[src/rtl/lbuf_ctl.sv]
// FIFO controller for one external single-port 512x16 RAM with a 1-word input register and a 4-word output buffer.
// Optional macro LBUF_BYPASS_EN: an empty RAM and read pipe let the input word skip straight into the output buffer.
module lbuf_ctl (
  input  logic        sys_clk,
  input  logic        resetl,
  input  logic        in_valid,
  output logic        in_ready,
  input  logic [15:0] in_data,
  output logic        out_valid,
  input  logic        out_ready,
  output logic [15:0] out_data,
  output logic        ram_cen,
  output logic        ram_rw,
  output logic [8:0]  ram_a,
  output logic [15:0] ram_d_out,
  output logic [15:0] ram_d_oe,
  input  logic [15:0] ram_d_in,
  output logic [9:0]  ram_level
);

  localparam int unsigned DW       = 16;
  localparam int unsigned AW       = 9;
  localparam int unsigned LW       = 10;
  localparam int unsigned DEPTH    = 512;
  localparam int unsigned OB_DEPTH = 4;
  localparam int unsigned OBW      = 2;
  localparam int unsigned OBCW     = 3;
  localparam int unsigned PIPE_LEN = 3;

  logic                ir_full;
  logic [DW-1:0]       ir_data;
  logic [AW-1:0]       wptr;
  logic [AW-1:0]       rptr;
  logic [LW-1:0]       level;
  logic                rd_turn;
  logic [PIPE_LEN-1:0] pipe;
  logic [DW-1:0]       ob_mem [OB_DEPTH];
  logic [OBW-1:0]      ob_wr;
  logic [OBW-1:0]      ob_rd;
  logic [OBCW-1:0]     ob_cnt;

  logic [OBCW-1:0]     inflight_c;
  logic                wr_req_c;
  logic                rd_req_c;
  logic                byp_c;
  logic                wr_gnt_c;
  logic                rd_gnt_c;
  logic                in_fire_c;
  logic                out_fire_c;
  logic                ob_push_c;
  logic [DW-1:0]       ob_push_data_c;

  // Request generation and write-first round-robin arbitration
  always_comb begin
    inflight_c = OBCW'(pipe[0]) + OBCW'(pipe[1]) + OBCW'(pipe[2]);
    wr_req_c   = ir_full && (level < LW'(DEPTH));
    rd_req_c   = (level != '0) && ((ob_cnt + inflight_c) < OBCW'(OB_DEPTH));
`ifdef LBUF_BYPASS_EN
    byp_c      = ir_full && (level == '0) && (pipe == '0) && (ob_cnt < OBCW'(OB_DEPTH));
`else
    byp_c      = 1'b0;
`endif
    wr_gnt_c   = wr_req_c && !byp_c && (!rd_req_c || !rd_turn);
    rd_gnt_c   = rd_req_c && !wr_gnt_c;
    in_ready   = !ir_full || wr_gnt_c || byp_c;
    in_fire_c  = in_valid && in_ready;
    out_valid  = (ob_cnt != '0);
    out_data   = ob_mem[ob_rd];
    out_fire_c = out_valid && out_ready;
    // Bypass needs an empty read pipe, so the two push sources never collide
    ob_push_c      = pipe[PIPE_LEN-1] || byp_c;
    ob_push_data_c = pipe[PIPE_LEN-1] ? ram_d_in : ir_data;
  end

  assign ram_level = level;

  // Input register, pointers, level and arbitration state
  always_ff @(posedge sys_clk or negedge resetl) begin
    if (!resetl) begin
      ir_full <= 1'b0;
      ir_data <= '0;
      wptr    <= '0;
      rptr    <= '0;
      level   <= '0;
      rd_turn <= 1'b0;
      pipe    <= '0;
    end else begin
      if (in_fire_c) ir_data <= in_data;
      ir_full <= in_fire_c || (ir_full && !(wr_gnt_c || byp_c));
      if (wr_gnt_c) wptr <= wptr + AW'(1);
      if (rd_gnt_c) rptr <= rptr + AW'(1);
      level <= level + LW'(wr_gnt_c) - LW'(rd_gnt_c);
      if (wr_req_c && rd_req_c) rd_turn <= wr_gnt_c;
      pipe <= {pipe[PIPE_LEN-2:0], rd_gnt_c};
    end
  end

  // Registered RAM port; address and write data hold on idle cycles
  always_ff @(posedge sys_clk or negedge resetl) begin
    if (!resetl) begin
      ram_cen   <= 1'b1;
      ram_rw    <= 1'b1;
      ram_a     <= '0;
      ram_d_out <= '0;
      ram_d_oe  <= '0;
    end else if (wr_gnt_c) begin
      ram_cen   <= 1'b0;
      ram_rw    <= 1'b0;
      ram_a     <= wptr;
      ram_d_out <= ir_data;
      ram_d_oe  <= '1;
    end else if (rd_gnt_c) begin
      ram_cen   <= 1'b0;
      ram_rw    <= 1'b1;
      ram_a     <= rptr;
      ram_d_oe  <= '0;
    end else begin
      ram_cen   <= 1'b1;
      ram_d_oe  <= '0;
    end
  end

  // Output buffer: circular 4-entry store
  always_ff @(posedge sys_clk or negedge resetl) begin
    if (!resetl) begin
      for (int i = 0; i < int'(OB_DEPTH); i++) ob_mem[i] <= '0;
      ob_wr  <= '0;
      ob_rd  <= '0;
      ob_cnt <= '0;
    end else begin
      if (ob_push_c) begin
        ob_mem[ob_wr] <= ob_push_data_c;
        ob_wr         <= ob_wr + OBW'(1);
      end
      if (out_fire_c) ob_rd <= ob_rd + OBW'(1);
      ob_cnt <= ob_cnt + OBCW'(ob_push_c) - OBCW'(out_fire_c);
    end
  end

endmodule

[config.mk]
export PLATFORM = asap7
export DESIGN_NAME = lbuf_ctl
export DESIGN_NICKNAME = d
export VERILOG_FILES = /design/src/rtl/lbuf_ctl.sv
export SDC_FILE = /design/constraint.sdc
export NUM_CORES = 1
export LEC_CHECK = 0
export CORE_MARGIN = 1.5
export CORE_UTILIZATION = 60
export CORNER = WC
export CTS_CLUSTER_DIAMETER = 10
export DETAILED_ROUTE_END_ITERATION = 6
export DONT_BUFFER_PORTS = 1
export GPL_ROUTABILITY_DRIVEN = 0
export GPL_TIMING_DRIVEN = 1
export PLACE_DENSITY = 0.78
export RECOVER_POWER = 25
export SETUP_SLACK_MARGIN = 15.0
export SLEW_MARGIN = 5
export SYNTH_ARGS = -nofsm -noshare
export SYNTH_HDL_FRONTEND = slang
export SYNTH_SLANG_ARGS = --single-unit
[constraint.sdc]
# times in ps, capacitances in fF
create_clock -name sys_clk -period 1135 [get_ports sys_clk]
set_input_delay 170.25 -clock sys_clk [delete_from_list [all_inputs] [get_ports sys_clk]]
set_output_delay 170.25 -clock sys_clk [all_outputs]
set_load 5 [all_outputs]
==> results of run 1 <==
## layout make-up
class                           count  area, um^2  share of cell area (%)
Clock buffer                       24        4.51                    3.85
Inverter                           80        3.57                    3.05
Tie cell                          148        6.47                    5.53
Sequential cell                   148        56.1                    47.9
Timing Repair Buffer                7       0.510                   0.436
Tap cell                           96        2.80                    2.39
Multi-Input combinational cell    412        42.1                    36.0
Clock inverter                      8       0.948                   0.810
## routing by layer
layer / vias to the layer above / wire length [um]
M1: 2345 / -
M2: 3555 / 616
M3: 458 / 922
M4: 84 / 256
M5: 0 / 70
M6: 0 / 0
M7: - / 0
## logic make-up after synthesis
kind of cell	synth area share, %
AOI/OAI and AO/OA	17.6
xor gates and xnor gates	5.16
adders and majority gates	0.577
buffers and inverters	7.33
DFF	52.9
other	0.0412
and+or+nand+nor	16.4
## cells in the final DEF (no fill, tap or decap), types with 2 or more instances in the layout
cell         Yosys  routed
DFFASRHQNx1    148     148
TIEHIx1          1     148
AO21x1         103     103
NOR2x1          85      85
INVx1           78      77
NAND2x1         38      38
OA21x2          24      24
BUFx10           0      20
XNOR2x2         18      18
OAI21x1         17      17
OR2x2           17      17
OA211x2         16      16
XOR2x2          15      15
AND3x1          12      12
OR3x1           11      11
OR4x1           11      11
AND2x2          10      10
BUFx2           45       9
INVx4            0       7
OA222x2          6       6
OR5x1            4       4
AND5x1           3       3
AO32x1           3       3
AOI21x1          3       3
FAx1             3       3
INVx2            2       2
AND4x1           2       2
AOI221x1         2       2
## metrics by stage
step | cells | hold slack, ps | power [mW]
final | 923 | 16.2 | 0.738
after CTS | 923 | 13.5 | 0.740
after floorplan | 842 | 85.9 | 0.607
after detailed placement | 891 | 89.4 | 0.625
after global placement | 891 | 91.3 | 0.618
after global routing | 923 | 7.64 | 0.765
## Yosys cell counts (4+ instances only)
cell | count | share of area [%]
NAND2x1 | 38 | 3.1
OA222x2 | 6 | 0.99
OR2x2 | 17 | 1.4
AND3x1 | 12 | 0.99
OA21x2 | 24 | 2.3
OAI21x1 | 17 | 1.9
OA211x2 | 16 | 1.8
DFFASRHQNx1 | 148 | 53
BUFx3 | 6 | 0.49
OR5x1 | 4 | 0.44
AO21x1 | 103 | 8.5
OR3x1 | 11 | 0.91
XNOR2x2 | 18 | 2.7
INVx1 | 78 | 3.2
AND2x2 | 10 | 0.82
OR4x1 | 11 | 1.1
XOR2x2 | 15 | 2.3
BUFx2 | 45 | 3.1
NOR2x1 | 85 | 7.0
## registers in the layout, summed over array words and instances, names as in the netlist
name	flops
ram_rw	1
ir_data	16
ram_cen	1
rptr	9
ob_mem	64
ram_a	9
ob_cnt	3
ram_d_oe	1
pipe	3
ir_full	1
wptr	9
ob_wr	2
ram_level	10
rd_turn	1
ob_rd	2
ram_d_out	16
## report_power, final
group | total, mW | internal, mW | switching (mW)
logic | 0.363 | 0.156 | 0.206
clock network | 0.114 | 0.0666 | 0.0470
registers | 0.261 | 0.205 | 0.0561
total | 0.738 | 0.427 | 0.309
## worst register-to-register path, stage by stage, from the launching register on
cell	delay (ps)
DFFASRHQNx1	108
INVx1	40
FAx1	89
OR3x1	57
OA221x2	62
AO21x1	50
NAND2x1	72
AND2x2	58
FAx1	47
OR4x1	74
OR3x1	53
OR3x1	47
OA21x2	29
XNOR2x2	43
## worst max path at each step
stage	startpoint	end	slack, ps	depth (start not counted)
finish	pipe[1]	ram_level[8]	274	13
global route	pipe[1]	ram_level[8]	259	13
CTS	pipe[1]	ram_level[8]	281	13
detailed placement	pipe[1]	ram_level[8]	291	13
global placement	pipe[1]	ram_level[8]	315	13
floorplan	pipe[1]	ram_level[8]	345	14
==> results.py, run 1 <==
metrics = {
    "sta": {
        "rsz0062_at_grt": "false",
        "finalCriticalPeriod_ps": 861,
        "fmax_mhz": 1160,
        "skew_ps": 8.44,
        "period_share_pct": 75.8,
        "slew_headroom_pct": -20.5,
        "hold_viol": 0,
        "worst_slack_ps": 274,
        "setup_violations": 0,
        "tightestPinTransition_ps": 386,
        "drv_slew": 58,
        "setup_tns_ps": 0,
    },
    "logic_synthesis": {
        "synth.distinct_cells": 37,
        "synth_ff_type": "DFFASRHQNx1",
        "ys_seq_area_share_pct": 52.9,
        "ys_ff_latch": 148,
        "yosys_warnings": 1,
        "async_flop_share_pct": 100,
        "syn-cell-area_um2": 106,
        "synth_cells": 695,
        "synth.avg_cell_area_um2": 0.153,
    },
    "layout": {
        "layout-area-overhead-vs-synth_pct": 10.4,
        "layout.nets": 853,
        "fin_util_pct": 68.3,
        "antenna_cells": 0,
        "fillers": 860,
        "layout-drive-gt1-share_pct": 18.6,
        "fin_area_um2": 117,
    },
    "global_routing": {
        "grt_max_degree": 149,
        "gr-usage-m4_pct": 4.06,
        "gr-usage-m2_pct": 18.3,
        "busiest_layer": "M2",
        "overflow": 0,
        "grt_pass1_wl_um": 3020,
        "gr-usage-m3_pct": 17.8,
        "grt_pass1_vias": 6073,
        "grt.total_usage_pct": 8.75,
    },
    "cts": {
        "cts_hold_buf": 0,
        "cts_resized": 0,
        "postCtsSetupBuffers": 0,
        "insertion_delay_ps": 124,
        "clockBufferDepth": 2,
        "cts_tree": "built",
        "cts_made_buffers": 17,
        "cts_htree_levels": 4,
        "cts_root_buffer": "BUFx4",
        "cts.sinks": 148,
        "clk_pin_slew_ps": 23,
    },
    "routing": {
        "drtIter0Drc": 219,
        "antenna_left": 0,
        "drt_wl_total_um": 1870,
        "wl_per_cell_um": 2.02,
        "dr.pass1.iters": 3,
        "routed_via_density": 6.98,
        "drcViolationCount": 0,
        "vias": 6442,
    },
    "place": {
        "dp_slack_ps": 291,
        "numPortBuffers": 0,
        "placed_area_um2": 112,
        "place_hpwl_um": 1270,
    },
    "floorplan": {
        "start_util_pct": 61.9,
        "core_um2": 171,
        "die_y_um": 16.3,
        "ioPinCount": 107,
        "fp-row-count": 48,
        "dieArea_um2": 266,
        "die_x_um": 16.3,
    },
    "power_and_ir_drop": {
        "ir_drop_mv": 1.76,
        "power.leakage_nw": 967,
        "p_per_area_nw_per_um2": 6300,
    },
    "critical_path": {
        "startpoint_type": "flip-flop",
        "critical-path-max-stage-delay_ps": 108,
        "crit_required_ps": 1226,
        "r2r_slack_ps": 274,
        "rr_worst_depth": 13,
        "crit_chain": "INVx1 > FAx1 > OR3x1 > OA221x2 > AO21x1 > NAND2x1 > AND2x2 > FAx1 > OR4x1 > OR3x1 > OR3x1 > OA21x2 > XNOR2x2",
        "worstSetupPathType": "reg2reg",
        "critPathMostFrequentCell": "OR3x1",
        "cp-end-kind": "flip-flop",
        "r2r-start": "pipe[1]",
        "slowest_stage": "DFFASRHQNx1",
        "worstReg2RegEnd": "ram_level[8]",
        "cp_max_fo": 12,
        "cp.arrival_ps": 951,
        "crit_family": "simple AND/OR/NAND/NOR gates",
        "crit_buf_inv": 1,
    },
    "min_path": {
        "hold_path_class": "in2async",
    },
    "run_status": {
        "violations": "slew limit",
        "status": "finished, violations left",
    },
    "run": {
        "maxCapViolations": 0,
    },
}
No activity file was read; power rests on OpenSTA's default activity.
==> run 2, diff against run 1 <==
ABC_AREA = 1   (was not set)
CORE_UTILIZATION = 57   (was 60)
clock period = 710 ps   (was 1135 ps; I/O delays follow)
==> run 2 against run 1 <==
Net effect:
- the run still ends with slew limit unresolved
- sequential share of layout area decreased by 3.6 points
- flip-flop and latch count unchanged
- global-route usage decreased by 0.14 points
- largest cell class unchanged
- largest power group unchanged
==> results.py, run 2 <==
metrics = {
    "run_status": {
        "status": "finished, violations left",
        "violations": "slew limit",
    },
    "logic_synthesis": {
        "syn-cell-area_um2": 113,
        "ys_ff_latch": 148,
        "ys_top_cells_by_area": "DFFASRHQNx1 (50%), AO21x1 (11%), NOR2x1 (7.1%)",
        "synth_top_area_share_pct": 49.8,
        "synth.avg_cell_area_um2": 0.140,
        "synth_top_area_cell": "DFFASRHQNx1",
        "async_flop_share_pct": 100,
        "yosys_warnings": 1,
        "synth.distinct_cells": 28,
        "synthTopCellsByCount": "DFFASRHQNx1 (148), AO21x1 (141), INVx1 (140)",
        "ys_seq_area_share_pct": 49.8,
        "synth_cells": 807,
        "synth.most_common_cell": "DFFASRHQNx1",
        "synth_ff_type": "DFFASRHQNx1",
    },
    "global_routing": {
        "grt.total_usage_pct": 8.61,
        "grt_pass1_vias": 6530,
        "grt_pass1_wl_um": 3190,
        "grt_max_degree": 149,
        "overflow": 0,
    },
    "power_and_ir_drop": {
        "power.leakage_nw": 1080,
        "switching_power_mw": 0.564,
        "seq_power_share_pct": 31.8,
        "ir_drop_mv": 4.10,
        "p_per_area_nw_per_um2": 10300,
        "p_comb_share_pct": 55.0,
        "swShare_pct": 43.4,
        "internal_power_mw": 0.734,
        "clock_power_share_pct": 13.2,
    },
    "place": {
        "placed_area_um2": 119,
        "dp_slack_ps": 15.9,
        "place_hpwl_um": 1450,
        "numPortBuffers": 0,
    },
    "cts": {
        "cts_root_buffer": "BUFx4",
        "cts_htree_levels": 4,
        "cts_tree": "built",
        "cts_made_buffers": 17,
        "insertion_delay_ps": 124,
        "clockBufferDepth": 2,
        "clk_pin_slew_ps": 24,
        "cts.sinks": 148,
    },
    "layout": {
        "top_regs": "ob_mem x64, ir_data x16, ram_d_out x16",
        "antenna_cells": 0,
        "fillers": 1001,
        "layout_common_cells": "DFFASRHQNx1 (148), TIEHIx1 (148), AO21x1 (140)",
        "max_flop_register": "ob_mem",
        "largest_reg_flops": 64,
        "fin_area_um2": 127,
        "layout-area-overhead-vs-synth_pct": 12.5,
        "layout.nets": 1007,
        "layout-drive-gt1-share_pct": 19.9,
    },
    "sta": {
        "drv_slew": 117,
        "hold_slack_ps": 8.58,
        "fmax_mhz": 1460,
        "setup_violations": 0,
        "period_share_pct": 96.3,
        "tightestPinTransition_ps": 443,
        "worst_slack_ps": 26.4,
        "hold_viol": 0,
        "skew_ps": 8.23,
        "setup_tns_ps": 0,
        "finalCriticalPeriod_ps": 684,
        "rsz0062_at_grt": "true",
        "slew_headroom_pct": -38.4,
    },
    "critical_path": {
        "crit_required_ps": 604,
        "cp.arrival_ps": 577,
        "startpoint_type": "flip-flop",
        "worstSetupPathType": "reg2out",
        "crit_start": "pipe[0]",
        "r2r-start": "pipe[0]",
        "cp-end-kind": "primary output",
        "cp_max_fo": 2,
    },
    "floorplan": {
        "die_x_um": 17.1,
        "start_util_pct": 58.2,
        "ioPinCount": 107,
        "die_y_um": 17.1,
        "core_um2": 193,
        "fp-row-count": 51,
        "dieArea_um2": 291,
    },
    "routing": {
        "drtIter0Drc": 158,
        "routed_via_density": 6.65,
        "drt_wl_total_um": 2040,
        "drcViolationCount": 0,
        "dr.pass1.iters": 4,
        "vias": 7192,
        "antenna_left": 0,
        "wl_per_cell_um": 1.88,
    },
    "min_path": {
        "hp-start": "in_valid",
        "hold_path_class": "in2reg",
    },
    "run": {
        "maxCapViolations": 0,
    },
}
-- run 2: changes by cell type in the layout (fill, tap and decap cells not counted), sizes merged, moves of 17 or more --
cell and delta:
AO21 +37, BUF +37, INV +64, NAND2 +43, OA21 +29, OR2 -17
-- run 2: cell families after synthesis --
| family | synth area share, % |
|---|---|
| xor gates and xnor gates | 5.13 |
| adders and majority gates | 0.544 |
| AOI/OAI and AO/OA | 19.1 |
| and+or+nand+nor | 16.2 |
| buffers and inverters | 9.19 |
| DFF | 49.8 |
| other | 0.0388 |
-- run 2: final cells by class --
| cell class | count | area (um^2) | area share, % |
|---|---|---|---|
| clock buffers | 20 | 3.92 | 3.10 |
| clock inverters | 11 | 0.933 | 0.737 |
| inverters | 140 | 6.23 | 4.92 |
| multi-input cells | 465 | 46.2 | 36.5 |
| flip-flops and latches | 148 | 56.1 | 44.3 |
| well taps | 102 | 2.97 | 2.35 |
| tie cells | 148 | 6.47 | 5.11 |
| repair buffers | 48 | 3.82 | 3.02 |
-- run 2: repair_timing --
item | CTS | global route
endpoints found under the hold margin | 165 | 33
setup endpoints to repair | 3 | 3
pin swaps | 4 | 8
gates cloned | 0 | 0
setup buffers | 5 | 6
hold buffers | 18 | 1
-- run 2: routing by layer --
metal  GRT usage [%]  wire length (um)  up-vias
M5              3.35               116        0
M4              3.26               216      109
M3              17.0               987      426
M6                 0                 0        0
M7                 0                 0        -
M2              18.8               716     3990
M1                 -                 -     2667
-- run 2: critical path, stage by stage, from the launching register on --
cell and delay (ps):
DFFASRHQNx1 100, INVx2 26, FAx1 100, OAI22x1 52, AOI21x1 28, INVx1 20, AOI21x1 26, NAND2x2 23
AO21x2 42, BUFx6f 34
-- run 2: worst paths after layout --
path	slack, ps	endpoint	depth (start not counted)
min	9	ir_full	3
min reg2reg	86	pipe[2]	1
min in group asynchronous	47	ob_mem[54]	2
max in group asynchronous	242	ram_rw	3
max reg2reg	27	ram_level[8]	14
max	26	in_ready	9
-- run 2: per-stage QoR --
stage	power, mW	util [%]	cells
after global placement	1.10	61.7	1020
after floorplan	1.06	-	954
after global routing	1.35	65.5	1082
final	1.30	65.5	1082
after detailed placement	1.11	61.7	1020
after CTS	1.30	65.2	1074
-- run 2: power by group through the flow --
stage | logic, mW | registers (mW) | clock network (mW)
global route | 0.749 | 0.420 | 0.180
global placement | 0.685 | 0.415 | 0
finish | 0.714 | 0.413 | 0.172
CTS | 0.709 | 0.413 | 0.173
detailed placement | 0.692 | 0.416 | 0
floorplan | 0.652 | 0.404 | 0
